The PDK used here is ASAP7 with modified .lib files: the timing, capacitance and power values were changed, while the .lef, .gds and wire RC files are unchanged. All results below are for the modified .lib, and differ from what the original PDK gives.

### src/rtl/mem_port_arbiter_pkg.sv
// Shared types and constants for the two-requester memory port arbiter.
// Holds the FSM state encoding, default latency and the tie-break helper.
package mem_port_arbiter_pkg;

    localparam int DATA_W          = 32;
    localparam int DEFAULT_MEM_LAT = 2;

    typedef enum logic {
        IDLE = 1'b0,
        BUSY = 1'b1
    } arbState_t;

    // A tie goes to whoever did not win last time; otherwise the sole requester wins.
    function automatic logic pickWinner(input logic eff0, input logic eff1, input logic last);
        return (eff0 & eff1) ? ~last : eff1;
    endfunction

endpackage

### src/rtl/mem_port_arbiter_if.sv
// Bundle of requester handshakes and memory port signals around the arbiter.
// The slave modport is the arbiter; the master modport is requesters plus memory.
interface mem_port_arbiter_if;
    import mem_port_arbiter_pkg::*;

    logic              req0, req1;
    logic [DATA_W-1:0] addr0, addr1;
    logic [DATA_W-1:0] wdata0, wdata1;
    logic              we0, we1;
    logic              gnt0, gnt1;
    logic              done0, done1;
    logic [DATA_W-1:0] rdata;
    logic              sel;
    logic              mem_en, mem_we;
    logic [DATA_W-1:0] mem_addr, mem_wdata;
    logic [DATA_W-1:0] mem_rdata;

    modport slave (
        input  req0, req1, addr0, addr1, wdata0, wdata1, we0, we1, mem_rdata,
        output gnt0, gnt1, done0, done1, rdata, sel, mem_en, mem_we, mem_addr, mem_wdata
    );

    modport master (
        output req0, req1, addr0, addr1, wdata0, wdata1, we0, we1, mem_rdata,
        input  gnt0, gnt1, done0, done1, rdata, sel, mem_en, mem_we, mem_addr, mem_wdata
    );

endinterface

### src/rtl/mem_port_arbiter_mux.sv
// 32-bit two-input mux used to steer address and write data onto the memory port.
module mux2x1_32bit
    import mem_port_arbiter_pkg::*;
(
    input  logic              i_sel,
    input  logic [DATA_W-1:0] i_in0,
    input  logic [DATA_W-1:0] i_in1,
    output logic [DATA_W-1:0] o_out
);

    assign o_out = i_sel ? i_in1 : i_in0;

endmodule

### src/rtl/mem_port_arbiter.sv
// Round-robin arbiter sharing one memory port between instruction fetch (0) and data (1).
// Each access holds mem_en for MEM_LAT cycles; gnt and done are single-cycle pulses.
module mem_port_arbiter
    import mem_port_arbiter_pkg::*;
#(
    parameter int MEM_LAT = DEFAULT_MEM_LAT,
    parameter int CNT_W   = 4
)
(
    input  logic          clk,
    input  logic          reset,
    mem_port_arbiter_if.slave bus
);

    arbState_t         r_state, w_nextState;
    logic [CNT_W-1:0]  r_cnt;
    logic              r_last, r_sel;
    logic              r_gnt0, r_gnt1, r_done0, r_done1;
    logic [DATA_W-1:0] r_rdata;
    logic              w_eff0, w_eff1, w_start, w_winner, w_finish, w_weSel;
    logic [DATA_W-1:0] w_addr, w_wdata;

    assign w_weSel = r_sel ? bus.we1 : bus.we0;

    // A requester is masked in its own done cycle so it cannot be re-granted straight away.
    always_comb begin
        w_nextState = r_state;
        w_eff0      = 1'b0;
        w_eff1      = 1'b0;
        w_winner    = r_sel;
        w_start     = 1'b0;
        w_finish    = 1'b0;
        case (r_state)
            IDLE: begin
                w_eff0   = bus.req0 & ~r_done0;
                w_eff1   = bus.req1 & ~r_done1;
                w_winner = pickWinner(w_eff0, w_eff1, r_last);
                w_start  = w_eff0 | w_eff1;
                if (w_start) w_nextState = BUSY;
            end
            BUSY: begin
                w_finish = (r_cnt == '0);
                if (w_finish) w_nextState = IDLE;
            end
            default: w_nextState = IDLE;
        endcase
    end

    always_ff @(posedge clk or posedge reset) begin
        if (reset) r_state <= IDLE;
        else       r_state <= w_nextState;
    end

    always_ff @(posedge clk or posedge reset) begin
        if (reset) begin
            r_cnt   <= '0;
            r_last  <= 1'b1;
            r_sel   <= 1'b0;
            r_gnt0  <= 1'b0;
            r_gnt1  <= 1'b0;
            r_done0 <= 1'b0;
            r_done1 <= 1'b0;
            r_rdata <= '0;
        end else begin
            r_gnt0  <= w_start & ~w_winner;
            r_gnt1  <= w_start &  w_winner;
            r_done0 <= w_finish & ~r_sel;
            r_done1 <= w_finish &  r_sel;
            if (w_start) begin
                r_sel  <= w_winner;
                r_last <= w_winner;
                r_cnt  <= CNT_W'(MEM_LAT - 1);
            end else if ((r_state == BUSY) && (r_cnt != '0)) begin
                r_cnt <= r_cnt - 1'b1;
            end
            if (w_finish && !w_weSel) r_rdata <= bus.mem_rdata;
        end
    end

    mux2x1_32bit u_addrMux (
        .i_sel (r_sel),
        .i_in0 (bus.addr0),
        .i_in1 (bus.addr1),
        .o_out (w_addr)
    );

    mux2x1_32bit u_wdataMux (
        .i_sel (r_sel),
        .i_in0 (bus.wdata0),
        .i_in1 (bus.wdata1),
        .o_out (w_wdata)
    );

    assign bus.gnt0      = r_gnt0;
    assign bus.gnt1      = r_gnt1;
    assign bus.done0     = r_done0;
    assign bus.done1     = r_done1;
    assign bus.rdata     = r_rdata;
    assign bus.sel       = r_sel;
    assign bus.mem_en    = (r_state == BUSY);
    assign bus.mem_we    = (r_state == BUSY) & w_weSel;
    assign bus.mem_addr  = w_addr;
    assign bus.mem_wdata = w_wdata;

endmodule

### src/flat_wrapper.sv
// flat-port wrapper written by rule: the top's interface ports become plain ports
module mem_port_arbiter_flat import mem_port_arbiter_pkg::*;
#(
    parameter int MEM_LAT = DEFAULT_MEM_LAT,
    parameter int CNT_W   = 4
)
  (clk, reset, bus_req0, bus_req1, bus_addr0, bus_addr1, bus_wdata0, bus_wdata1, bus_we0, bus_we1, bus_mem_rdata, bus_gnt0, bus_gnt1, bus_done0, bus_done1, bus_rdata, bus_sel, bus_mem_en, bus_mem_we, bus_mem_addr, bus_mem_wdata);
  mem_port_arbiter_if bus_i ();
  input  logic clk;
  input  logic reset;
  input wire logic [$bits(bus_i.req0)-1:0] bus_req0;
  input wire logic [$bits(bus_i.req1)-1:0] bus_req1;
  input wire logic [$bits(bus_i.addr0)-1:0] bus_addr0;
  input wire logic [$bits(bus_i.addr1)-1:0] bus_addr1;
  input wire logic [$bits(bus_i.wdata0)-1:0] bus_wdata0;
  input wire logic [$bits(bus_i.wdata1)-1:0] bus_wdata1;
  input wire logic [$bits(bus_i.we0)-1:0] bus_we0;
  input wire logic [$bits(bus_i.we1)-1:0] bus_we1;
  input wire logic [$bits(bus_i.mem_rdata)-1:0] bus_mem_rdata;
  output wire logic [$bits(bus_i.gnt0)-1:0] bus_gnt0;
  output wire logic [$bits(bus_i.gnt1)-1:0] bus_gnt1;
  output wire logic [$bits(bus_i.done0)-1:0] bus_done0;
  output wire logic [$bits(bus_i.done1)-1:0] bus_done1;
  output wire logic [$bits(bus_i.rdata)-1:0] bus_rdata;
  output wire logic [$bits(bus_i.sel)-1:0] bus_sel;
  output wire logic [$bits(bus_i.mem_en)-1:0] bus_mem_en;
  output wire logic [$bits(bus_i.mem_we)-1:0] bus_mem_we;
  output wire logic [$bits(bus_i.mem_addr)-1:0] bus_mem_addr;
  output wire logic [$bits(bus_i.mem_wdata)-1:0] bus_mem_wdata;
  assign bus_i.req0 = bus_req0;
  assign bus_i.req1 = bus_req1;
  assign bus_i.addr0 = bus_addr0;
  assign bus_i.addr1 = bus_addr1;
  assign bus_i.wdata0 = bus_wdata0;
  assign bus_i.wdata1 = bus_wdata1;
  assign bus_i.we0 = bus_we0;
  assign bus_i.we1 = bus_we1;
  assign bus_i.mem_rdata = bus_mem_rdata;
  assign bus_gnt0 = bus_i.gnt0;
  assign bus_gnt1 = bus_i.gnt1;
  assign bus_done0 = bus_i.done0;
  assign bus_done1 = bus_i.done1;
  assign bus_rdata = bus_i.rdata;
  assign bus_sel = bus_i.sel;
  assign bus_mem_en = bus_i.mem_en;
  assign bus_mem_we = bus_i.mem_we;
  assign bus_mem_addr = bus_i.mem_addr;
  assign bus_mem_wdata = bus_i.mem_wdata;
  mem_port_arbiter #(.MEM_LAT(MEM_LAT), .CNT_W(CNT_W)) u_core (.clk(clk), .reset(reset), .bus(bus_i));
endmodule
### config.mk
export PLATFORM = asap7
export DESIGN_NAME = mem_port_arbiter_flat
export DESIGN_NICKNAME = d
export VERILOG_FILES = /design/src/rtl/mem_port_arbiter_pkg.sv /design/src/rtl/mem_port_arbiter_if.sv /design/src/rtl/mem_port_arbiter_mux.sv /design/src/rtl/mem_port_arbiter.sv /design/src/flat_wrapper.sv
export SDC_FILE = /design/constraint.sdc
export NUM_CORES = 1
export LEC_CHECK = 0
export BUFFER_PORTS_ARGS = -buffer_cell BUFx2_ASAP7_75t_R
export CORE_MARGIN = 1
export CORE_UTILIZATION = 36
export CORNER = WC
export CTS_CLUSTER_SIZE = 14
export DETAILED_ROUTE_END_ITERATION = 8
export MAX_ROUTING_LAYER = M5
export PLACE_DENSITY_LB_ADDON = 0.05
export SLEW_MARGIN = 5
export SYNTH_ARGS = -nofsm -noshare
export SYNTH_HDL_FRONTEND = slang
export SYNTH_SLANG_ARGS = --single-unit
export WC_NLDM_LIB_FILES = /design/modified/asap7sc7p5t_AO_RVT_SS_nldm_211120.lib /design/modified/asap7sc7p5t_INVBUF_RVT_SS_nldm_220122.lib /design/modified/asap7sc7p5t_OA_RVT_SS_nldm_211120.lib /design/modified/asap7sc7p5t_SIMPLE_RVT_SS_nldm_211120.lib /design/modified/asap7sc7p5t_SEQ_RVT_SS_nldm_220123.lib
### constraint.sdc
# times in ps, capacitances in fF
create_clock -name clk -period 650 [get_ports clk]
set_input_delay 97.5 -clock clk [delete_from_list [all_inputs] [get_ports clk]]
set_output_delay 97.5 -clock clk [all_outputs]
set_load 0.5 [all_outputs]
### asap7_excerpts/config.mk
# Some lines of asap7/config.mk
# A value set with ?= is a default, which the design's own settings replace.
export DONT_USE_CELLS          = *x1p*_ASAP7* *xp*_ASAP7*
export DONT_USE_CELLS          += SDF* ICG*
export IO_PLACER_H             ?= M4
export IO_PLACER_V             ?= M5
export PLACE_DENSITY ?= 0.60
export MIN_ROUTING_LAYER       ?= M2
export MIN_CLK_ROUTING_LAYER   ?= M4
export MAX_ROUTING_LAYER       ?= M7
### asap7_excerpts/tech.lef
# Some lines of asap7/lef/asap7_tech_1x_201209.lef
LAYER M2
  TYPE ROUTING ;
  DIRECTION HORIZONTAL ;
  WIDTH 0.018 ;
  PITCH 0.045 0.036 ;
END M2
LAYER M3
  TYPE ROUTING ;
  DIRECTION VERTICAL ;
  PITCH 0.036 ;
  WIDTH 0.018 ;
END M3
LAYER M4
  TYPE ROUTING ;
  DIRECTION HORIZONTAL ;
  PITCH 0.048 ;
  WIDTH 0.024 ;
END M4
LAYER M5
  TYPE ROUTING ;
  DIRECTION VERTICAL ;
  PITCH 0.048 ;
  WIDTH 0.024 ;
END M5
LAYER M6
  TYPE ROUTING ;
  DIRECTION HORIZONTAL ;
  PITCH 0.064 ;
  WIDTH 0.032 ;
END M6
LAYER M7
  TYPE ROUTING ;
  DIRECTION VERTICAL ;
  PITCH 0.064 ;
  WIDTH 0.032 ;
  TYPE ROUTING ;
  DIRECTION VERTICAL ;
END M7
# Some lines of asap7/lef/asap7sc7p5t_28_R_1x_220121a.lef
SITE asap7sc7p5t
  CLASS CORE ;
  SIZE 0.054 BY 0.270 ;
END asap7sc7p5t
### asap7_excerpts/setRC.tcl
# Some lines of asap7/setRC.tcl
# kohm/um and fF/um, for estimates until the routed wires are extracted.
set_layer_rc -layer M2 -resistance 4.62311E-02 -capacitance 1.84542E-01
set_layer_rc -layer M3 -resistance 3.63251E-02 -capacitance 1.53955E-01
set_layer_rc -layer M4 -resistance 2.03083E-02 -capacitance 1.89434E-01
set_layer_rc -layer M5 -resistance 1.93005E-02 -capacitance 1.71593E-01
set_layer_rc -layer M6 -resistance 1.18619E-02 -capacitance 1.76146E-01
set_layer_rc -layer M7 -resistance 1.25311E-02 -capacitance 1.47030E-01
set_wire_rc -signal -resistance 3.23151E-02 -capacitance 1.73323E-01
set_wire_rc -clock -resistance 5.13971E-02 -capacitance 1.44549E-01
### asap7_excerpts/modified/cells.lib
/* Modified .lib (not the original ASAP7 values) */
/* Excerpt of the modified library that the flow read. Cells: for some kinds of gate, the type with
   the most total area after synthesis. Some cells of the worst setup path after synthesis are
   included. Delay tables are given for some arcs of that path, cut to the rows and columns near its
   slews and loads. Further tables are examples, with their first few index points only. All files
   have the units and conditions of the first. Everything else is left out. */
/* /design/modified/asap7sc7p5t_AO_RVT_SS_nldm_211120.lib (modified) */
library (asap7sc7p5t_AO_RVT_SS_nldm_211120) {
  delay_model : table_lookup;
  capacitive_load_unit (1,ff);
  leakage_power_unit : "1pW";
  time_unit : "1ps";
  voltage_unit : "1V";
  nom_voltage : 0.63;
  lu_table_template (delay_template_7x7_x1) {
    variable_1 : input_net_transition;
    variable_2 : total_output_net_capacitance;
  }
  power_lut_template (power_template_7x7_x1) {
    variable_1 : input_transition_time;
    variable_2 : total_output_net_capacitance;
  }
  cell (AO21x1_ASAP7_75t_R) {
    area : 0.08748;
    leakage_power () {
      value : 1499.84;
    }
    pin (Y) {
      direction : output;
      function : "(A1 * A2) + (B)";
      timing () {
        related_pin : "A1";
        timing_sense : positive_unate;
        timing_type : combinational;
        cell_rise (delay_template_7x7_x1) {
          index_1 ("40, 80");
          index_2 ("0.72, 1.44");
          values ( \
            "33.5445, 38.956", \
            "40.2008, 45.6833" \
          );
        }
      }
      internal_power () {
        related_pin : "B";
        when : "(!A1 * !A2)";
        rise_power (power_template_7x7_x1) {
          index_1 ("5, 10");
          index_2 ("0.72, 1.44");
          values ( \
            "0.075962, 0.0784539", \
            "0.0737616, 0.07635" \
          );
        }
      }
    }
    pin (A1) {
      direction : input;
      capacitance : 0.637987;
    }
    pin (A2) {
      direction : input;
      capacitance : 0.655032;
    }
    pin (B) {
      direction : input;
      capacitance : 0.656135;
    }
  }
}
/* /design/modified/asap7sc7p5t_INVBUF_RVT_SS_nldm_220122.lib (modified) */
library (asap7sc7p5t_INVBUF_RVT_SS_nldm_211120) {
  lu_table_template (delay_template_7x7_x1) {
    variable_1 : input_net_transition;
    variable_2 : total_output_net_capacitance;
  }
  cell (BUFx2_ASAP7_75t_R) {
    area : 0.0729;
    leakage_power () {
      value : 2093.35;
    }
    pin (Y) {
      direction : output;
      function : "A";
      timing () {
        related_pin : "A";
        timing_sense : positive_unate;
        timing_type : combinational;
        cell_rise (delay_template_7x7_x1) {
          index_1 ("20, 40, 80");
          index_2 ("5.76, 11.52");
          values ( \
            "41.2527, 58.4476", \
            "47.5404, 64.6582", \
            "57.1705, 74.4089" \
          );
        }
      }
    }
    pin (A) {
      direction : input;
      capacitance : 0.572345;
    }
  }
  cell (INVx1_ASAP7_75t_R) {
    area : 0.04374;
    leakage_power () {
      value : 685.943;
    }
    pin (Y) {
      direction : output;
      function : "!A";
      timing () {
        related_pin : "A";
        timing_sense : negative_unate;
        timing_type : combinational;
        cell_rise (delay_template_7x7_x1) {
          index_1 ("40, 80");
          index_2 ("1.44, 2.88, 5.76");
          values ( \
            "17.1688, 23.6197, 35.422", \
            "23.041, 31.9514, 45.1446" \
          );
        }
      }
    }
    pin (A) {
      direction : input;
      capacitance : 0.625067;
    }
  }
}
/* /design/modified/asap7sc7p5t_OA_RVT_SS_nldm_211120.lib (modified) */
library (asap7sc7p5t_OA_RVT_SS_nldm_211120) {
  lu_table_template (delay_template_7x7_x1) {
    variable_1 : input_net_transition;
    variable_2 : total_output_net_capacitance;
  }
  cell (OA21x2_ASAP7_75t_R) {
    area : 0.10206;
    leakage_power () {
      value : 2820.12;
    }
    pin (Y) {
      direction : output;
      function : "(A1 * B) + (A2 * B)";
      timing () {
        related_pin : "A1";
        timing_sense : positive_unate;
        timing_type : combinational;
        cell_rise (delay_template_7x7_x1) {
          index_1 ("5, 10, 20");
          index_2 ("1.44, 2.88, 5.76");
          values ( \
            "33.519, 39.9594, 51.2005", \
            "35.2185, 41.6678, 52.9126", \
            "39.0506, 45.4692, 56.7224" \
          );
        }
      }
    }
    pin (A1) {
      direction : input;
      capacitance : 0.636126;
    }
    pin (A2) {
      direction : input;
      capacitance : 0.673226;
    }
    pin (B) {
      direction : input;
      capacitance : 0.659194;
    }
  }
}
/* /design/modified/asap7sc7p5t_SIMPLE_RVT_SS_nldm_211120.lib (modified) */
library (asap7sc7p5t_SIMPLE_RVT_SS_nldm_211120) {
  lu_table_template (delay_template_7x7_x1) {
    variable_1 : input_net_transition;
    variable_2 : total_output_net_capacitance;
  }
  power_lut_template (power_template_7x7_x1) {
    variable_1 : input_transition_time;
    variable_2 : total_output_net_capacitance;
  }
  cell (AND2x2_ASAP7_75t_R) {
    area : 0.08748;
    leakage_power () {
      value : 2258.46;
    }
    pin (Y) {
      direction : output;
      function : "(A * B)";
      timing () {
        related_pin : "A";
        timing_sense : positive_unate;
        timing_type : combinational;
        cell_rise (delay_template_7x7_x1) {
          index_1 ("5, 10");
          index_2 ("1.44, 2.88, 5.76");
          values ( \
            "24.0819, 28.9105, 37.4153", \
            "25.2954, 30.1217, 38.6324" \
          );
        }
      }
      internal_power () {
        related_pin : "B";
        rise_power (power_template_7x7_x1) {
          index_1 ("5, 10, 20");
          index_2 ("1.44, 2.88");
          values ( \
            "0.0985821, 0.102878", \
            "0.0973765, 0.101387", \
            "0.0948553, 0.09857" \
          );
        }
      }
    }
    pin (A) {
      direction : input;
      capacitance : 0.460921;
    }
    pin (B) {
      direction : input;
      capacitance : 0.5051;
    }
  }
  cell (NAND2x1_ASAP7_75t_R) {
    area : 0.08748;
    leakage_power () {
      value : 581.343;
    }
    pin (Y) {
      direction : output;
      function : "(!A) + (!B)";
      timing () {
        related_pin : "A";
        timing_sense : negative_unate;
        timing_type : combinational;
        cell_rise (delay_template_7x7_x1) {
          index_1 ("5, 10");
          index_2 ("0.72, 1.44, 2.88");
          values ( \
            "14.1904, 18.69, 27.4996", \
            "15.7491, 20.2874, 29.1335" \
          );
        }
      }
    }
    pin (A) {
      direction : input;
      capacitance : 0.776915;
    }
    pin (B) {
      direction : input;
      capacitance : 0.776533;
    }
  }
  cell (NOR2x1_ASAP7_75t_R) {
    area : 0.08748;
    leakage_power () {
      value : 1109.07;
    }
    pin (Y) {
      direction : output;
      function : "(!A * !B)";
      timing () {
        related_pin : "A";
        timing_sense : negative_unate;
        timing_type : combinational;
        cell_rise (delay_template_7x7_x1) {
          index_1 ("5, 10, 20");
          index_2 ("0.72, 1.44, 2.88");
          values ( \
            "10.3191, 13.7602, 20.5672", \
            "11.5268, 14.9934, 21.8284", \
            "13.6176, 17.1101, 23.9867" \
          );
        }
      }
    }
    pin (A) {
      direction : input;
      capacitance : 0.874391;
    }
    pin (B) {
      direction : input;
      capacitance : 0.888758;
    }
  }
  cell (OR4x1_ASAP7_75t_R) {
    area : 0.10206;
    leakage_power () {
      value : 960.644;
    }
    pin (Y) {
      direction : output;
      function : "(A) + (B) + (C) + (D)";
      timing () {
        related_pin : "A";
        timing_sense : positive_unate;
        timing_type : combinational;
        cell_rise (delay_template_7x7_x1) {
          index_1 ("5, 10");
          index_2 ("0.72, 1.44, 2.88");
          values ( \
            "15.0799, 18.8972, 26.2103", \
            "16.5458, 20.3639, 27.7168" \
          );
        }
      }
    }
    pin (A) {
      direction : input;
      capacitance : 0.637086;
    }
    pin (B) {
      direction : input;
      capacitance : 0.586362;
    }
    pin (C) {
      direction : input;
      capacitance : 0.581731;
    }
    pin (D) {
      direction : input;
      capacitance : 0.603688;
    }
  }
  cell (TIEHIx1_ASAP7_75t_R) {
    area : 0.04374;
    leakage_power () {
      value : 1.01567;
    }
    pin (H) {
      direction : output;
      function : "1";
    }
  }
}
/* /design/modified/asap7sc7p5t_SEQ_RVT_SS_nldm_220123.lib (modified) */
library (asap7sc7p5t_SEQ_RVT_SS_nldm_220123) {
  lu_table_template (delay_template_7x7) {
    variable_1 : input_net_transition;
    variable_2 : total_output_net_capacitance;
  }
  power_lut_template (passive_power_template_7x1) {
    variable_1 : input_transition_time;
  }
  cell (DFFASRHQNx1_ASAP7_75t_R) {
    area : 0.37908;
    leakage_power () {
      value : 2282.5;
    }
    pin (QN) {
      direction : output;
      function : "IQN";
      timing () {
        related_pin : "CLK";
        timing_sense : non_unate;
        timing_type : rising_edge;
        cell_fall (delay_template_7x7) {
          index_1 ("5, 10, 20");
          index_2 ("1.44, 2.88");
          values ( \
            "96.8743, 112.206", \
            "98.8757, 114.21", \
            "102.848, 118.188" \
          );
        }
      }
    }
    pin (CLK) {
      direction : input;
      capacitance : 0.503419;
      internal_power () {
        when : "(!D * !RESETN * !SETN * !QN)";
        rise_power (passive_power_template_7x1) {
          index_1 ("5, 10");
          values ( \
            "0.161324, 0.160129" \
          );
        }
      }
    }
    pin (D) {
      direction : input;
      capacitance : 0.612261;
    }
    pin (RESETN) {
      direction : input;
      capacitance : 0.816669;
    }
    pin (SETN) {
      direction : input;
      capacitance : 1.19064;
    }
    ff (IQN,IQNN) {
      clear : "!SETN";
      clocked_on : "CLK";
      next_state : "!D";
      preset : "!RESETN";
    }
  }
}
# results with the modified .lib
### Use of the excerpt's cells after synthesis

Cells by type:

| library cell | count | area (um2) |
|---|---|---|
| DFFASRHQNx1 | 43 | 16.300 |
| AO21x1 | 100 | 8.748 |
| AND2x2 | 69 | 6.036 |
| OA21x2 | 35 | 3.572 |
| INVx1 | 40 | 1.750 |
| BUFx2 | 14 | 1.021 |
| NAND2x1 | 3 | 0.262 |
| NOR2x1 | 3 | 0.262 |
| OR4x1 | 1 | 0.102 |
| TIEHIx1 | 1 | 0.044 |
| other types (12) | 24 | 3.018 |
| all cells | 333 | 41.116 |

### Cell delays on the worst setup path before layout

No wires, ideal clock.

| launch | value |
|---|---|
| path kind | reg2out |
| launch clock arrival | 0.0 ps |

Arc by arc:

| library cell | arc | transitions | input slew (ps) | fanout | load capacitance (fF) | cell delay (ps) | arrival at the output (ps) |
|---|---|---|---|---|---|---|---|
| DFFASRHQNx1 | CLK to QN | rise to fall | 0.0 | 4 | 2.22 | 103.2 | 103.2 |
| INVx1 | A to Y | fall to rise | 57.4 | 5 | 3.56 | 30.1 | 133.3 |
| BUFx2 | A to Y | rise to rise | 40.0 | 10 | 6.18 | 48.8 | 182.1 |
| BUFx2 | A to Y | rise to rise | 45.5 | 10 | 6.38 | 50.7 | 232.8 |
| AO21x1 | A1 to Y | rise to rise | 46.9 | 1 | 0.50 | 33.0 | 265.8 |

| at the end point | value |
|---|---|
| data arrival time | 265.8 ps |
| required time | 552.5 ps |
| slack | 286.7 ps |

# results with the modified .lib
==> impl_metrics.tcl <==
set metrics [dict create \
    ys_seq_elements 43 \
    fmax_mhz 1900 \
    ir_drop_uv 3130 \
    cp_slowest_cell "DFFASRHQNx1" \
    hold_depth 2 \
    worst-setup-path-type "reg -> out" \
    leakagePower_nw 645 \
    rr_endpoint "u_core.bus.rdata[1]$_DFFE_PP0P_" \
    fin_crit_ps 526 \
    rows 39 \
    rsz0062_at_grt "no" \
    fin_skew_ps 4.26 \
    use_m4_pct 4.52 \
    worstSetupStartpointType "flip-flop" \
    grt_use_m3_pct 17.4 \
    ctsResizeCount 0 \
    routedWlPerCell_um 1.89 \
    drt_wl_total_mm 1.34 \
    start_util_pct 36.7 \
    die_width_um 12.7 \
    route.detailed.drc 0 \
    p_sw_uw 179 \
    fp.coreArea_um2 112 \
    firstDrtPassIters 4 \
    powerDensity_nw_per_um2 6870 \
    power_frac_comb_pct 70.1 \
    hold_end "u_core.bus.rdata[9]$_DFFE_PP0P_" \
    cts_tree "built" \
    place.port_buffers 268 \
    rr_worst_depth 5 \
    cts.clk_slew.worst_paths_ps 36 \
    cpPeakStageDelay_ps 120 \
    cp_max_fo 67 \
    crit_buf_inv 3 \
    final_core_util_pct 56.7 \
    syn_to_final_growth_pct 54.5 \
    hp-class "in -> reg" \
    layout.nets 796 \
    final_layout_size_suffix_gt1_share_pct 61.8 \
    syn_inst 333 \
    synth.distinct_cells 22 \
    cp.arrival_ps 429 \
    avgSynthCellArea_um2 0.123 \
    hold_start "bus_mem_rdata[9]" \
    yosys.area_share.simple_pct 17.7 \
    drtIter0Drc 53 \
    final_common_cell "BUFx2" \
    synth_compound_area_share_pct 31.7 \
    endpoint_kind "primary output" \
    synth_comb_area_leader "compound AO/OA/AOI/OAI gates" \
    top_usage_layer "M2" \
    synthAdderAreaFrac_pct 0 \
    total_power_uw 436 \
    use_m2_pct 21.4 \
    synthTopCellsByArea "DFFASRHQNx1 40%, AO21x1 21%, AND2x2 15%, OA21x2 8.7%, INVx1 4.3%" \
    wl_m2_um 494 \
    m3RoutedLength_um 563 \
    cts_root_buf "BUFx4" \
    grt_max_degree 68 \
    insertion_delay_ps 76 \
    status "finished, final reports clean" \
    io_pins 269 \
    synth.cell_area_um2 41.1 \
    wl_m4_um 172 \
    grt_usage_pct 12.7 \
    synth_xor_area_share_pct 0 \
    synth_seq_area_share_pct 39.6 \
    dp_hpwl_mm 1.11 \
    worst_slew_pin_slew_ps 249 \
    grt_pass1_vias 3839 \
    cts_hold_buf 0 \
    p_sw_share_pct 40.9 \
    gr-total-overflow 0 \
    setup_viol 0 \
    internal_power_uw 257 \
    p_seq_share_pct 21.8 \
    finalWeightedCongestion 0.582 \
    maxSlewViolCount 0 \
    fin_setup_tns_ps 0 \
    clockBufferDepth 2 \
    r2r_slack_ps 138 \
    maxCapViolations 0 \
    relSlewSlack_pct 22.2 \
    clock-sinks 43 \
    cp_cell_sequence "INVx2 > BUFx3 > AO21x1 > BUFx2" \
    hold_viol 0 \
    mostFrequentLayoutCells "270 x BUFx2, 100 x AO21x1, 69 x AND2x2" \
    synth_top_area_share_pct 39.6 \
    synth_top_cell_by_area "DFFASRHQNx1" \
    routed_via_density 5.83 \
    numCtsBuffers 5 \
    num_vias 4130 \
    fin_crit_sh_pct 81.0 \
    die_h_um 12.7 \
    post-place-ws_ps 155 \
    detail-route-antenna-nets 0 \
    die_area_um2 161 \
    timing.final.ws_setup_ps 124 \
    whs_ps 50.8 \
    htreeDepth 2 \
    grt_pass1_wl_mm 2.02 \
    ys_warn_count 1 \
    timing.rr.start "u_core.bus.mem_en$_DFF_PP0_" \
    clkPwrFrac_pct 8.2 \
    critical_path.top_delay_family "buffers and inverters" \
    cts_setup_buffers 0 \
    n_antenna_cell 0 \
    cp.required_ps 553 \
]
stage by stage:
| step | instance area, µm² | cells |
|---|---|---|
| floorplan | 43.0 | 375 |
| global placement | 62.7 | 701 |
| detailed placement | 62.7 | 701 |
| CTS | 63.5 | 709 |
| global route | 63.5 | 709 |
| finish | 63.5 | 709 |
worst reg2reg max path: stages, from the launching register on:
cell and delay [ps]:
DFFASRHQNx1 186, INVx8 19, AND4x1 27, BUFx6f 40, NAND2x2 130, OA21x2 81
synth_stat cells, drive strengths merged:
cell type    n
OAI21        2
AND4         1
AOI22        1
NAND2        4
NOR2         3
AND3         2
AND2        69
OR3          1
OR2          1
DFFASRHQN   43
BUF         25
AOI21        3
INV         41
AO21       100
OA21        35
OR4          1
TIEHI        1
power by group through the flow:
stage | logic [mW] | clock network, mW | registers, mW
2_1_floorplan | 0.227 | 0 | 0.0925
3_3_place_gp | 0.307 | 0 | 0.0961
3_5_place_dp | 0.309 | 0 | 0.0967
4_1_cts | 0.309 | 0.0360 | 0.0953
5_1_grt | 0.324 | 0.0382 | 0.0967
6_report | 0.306 | 0.0356 | 0.0951
layout make-up:
cell class	count	area, µm²
clock buffers	8	0.816
fillers	661	48.5
inverters	41	1.92
multi-input cells	223	20.3
flip-flops and latches	43	16.3
well taps	78	2.27
tie cells	43	1.88
repair buffers	273	20.0
layer usage:
metal | up-vias | part of all wire (%)
M1 | 1631 | -
M2 | 2000 | 37
M3 | 364 | 42
M4 | 135 | 13
M5 | 0 | 8.3
M6 | 0 | 0
M7 | - | 0
how the worst max path moves through the flow:
stage                                             to  slack [ps]  cells past startpoint                         from
floorplan                            bus_mem_addr[0]         287                      4   u_core.bus.sel$_DFFE_PP0P_
global placement    u_core.bus.rdata[11]$_DFFE_PP0P_         161                      5  u_core.bus.mem_en$_DFF_PP0_
detailed placement   u_core.bus.rdata[1]$_DFFE_PP0P_         155                      5  u_core.bus.mem_en$_DFF_PP0_
CTS                                bus_mem_wdata[22]         122                      4   u_core.bus.sel$_DFFE_PP0P_
global route                         bus_mem_addr[1]         105                      4   u_core.bus.sel$_DFFE_PP0P_
finish                             bus_mem_wdata[22]         124                      4   u_core.bus.sel$_DFFE_PP0P_
kinds of logic after synthesis:
logic type | count (synthesis)
simple gates | 82
other cells | 1
compound gates | 141
buf+inv | 66
flops | 43
registers in the layout, summed over array words and instances, names as in the netlist:
signal and flops:
u_core.bus.gnt0 1, u_core.r_cnt 4, u_core.bus.done0 1, u_core.bus.sel 1
u_core.bus.gnt1 1, u_core.bus.rdata 32, u_core.bus.done1 1, u_core.bus.mem_en 1
u_core.r_last 1
Power figures use the tool's default switching activity.
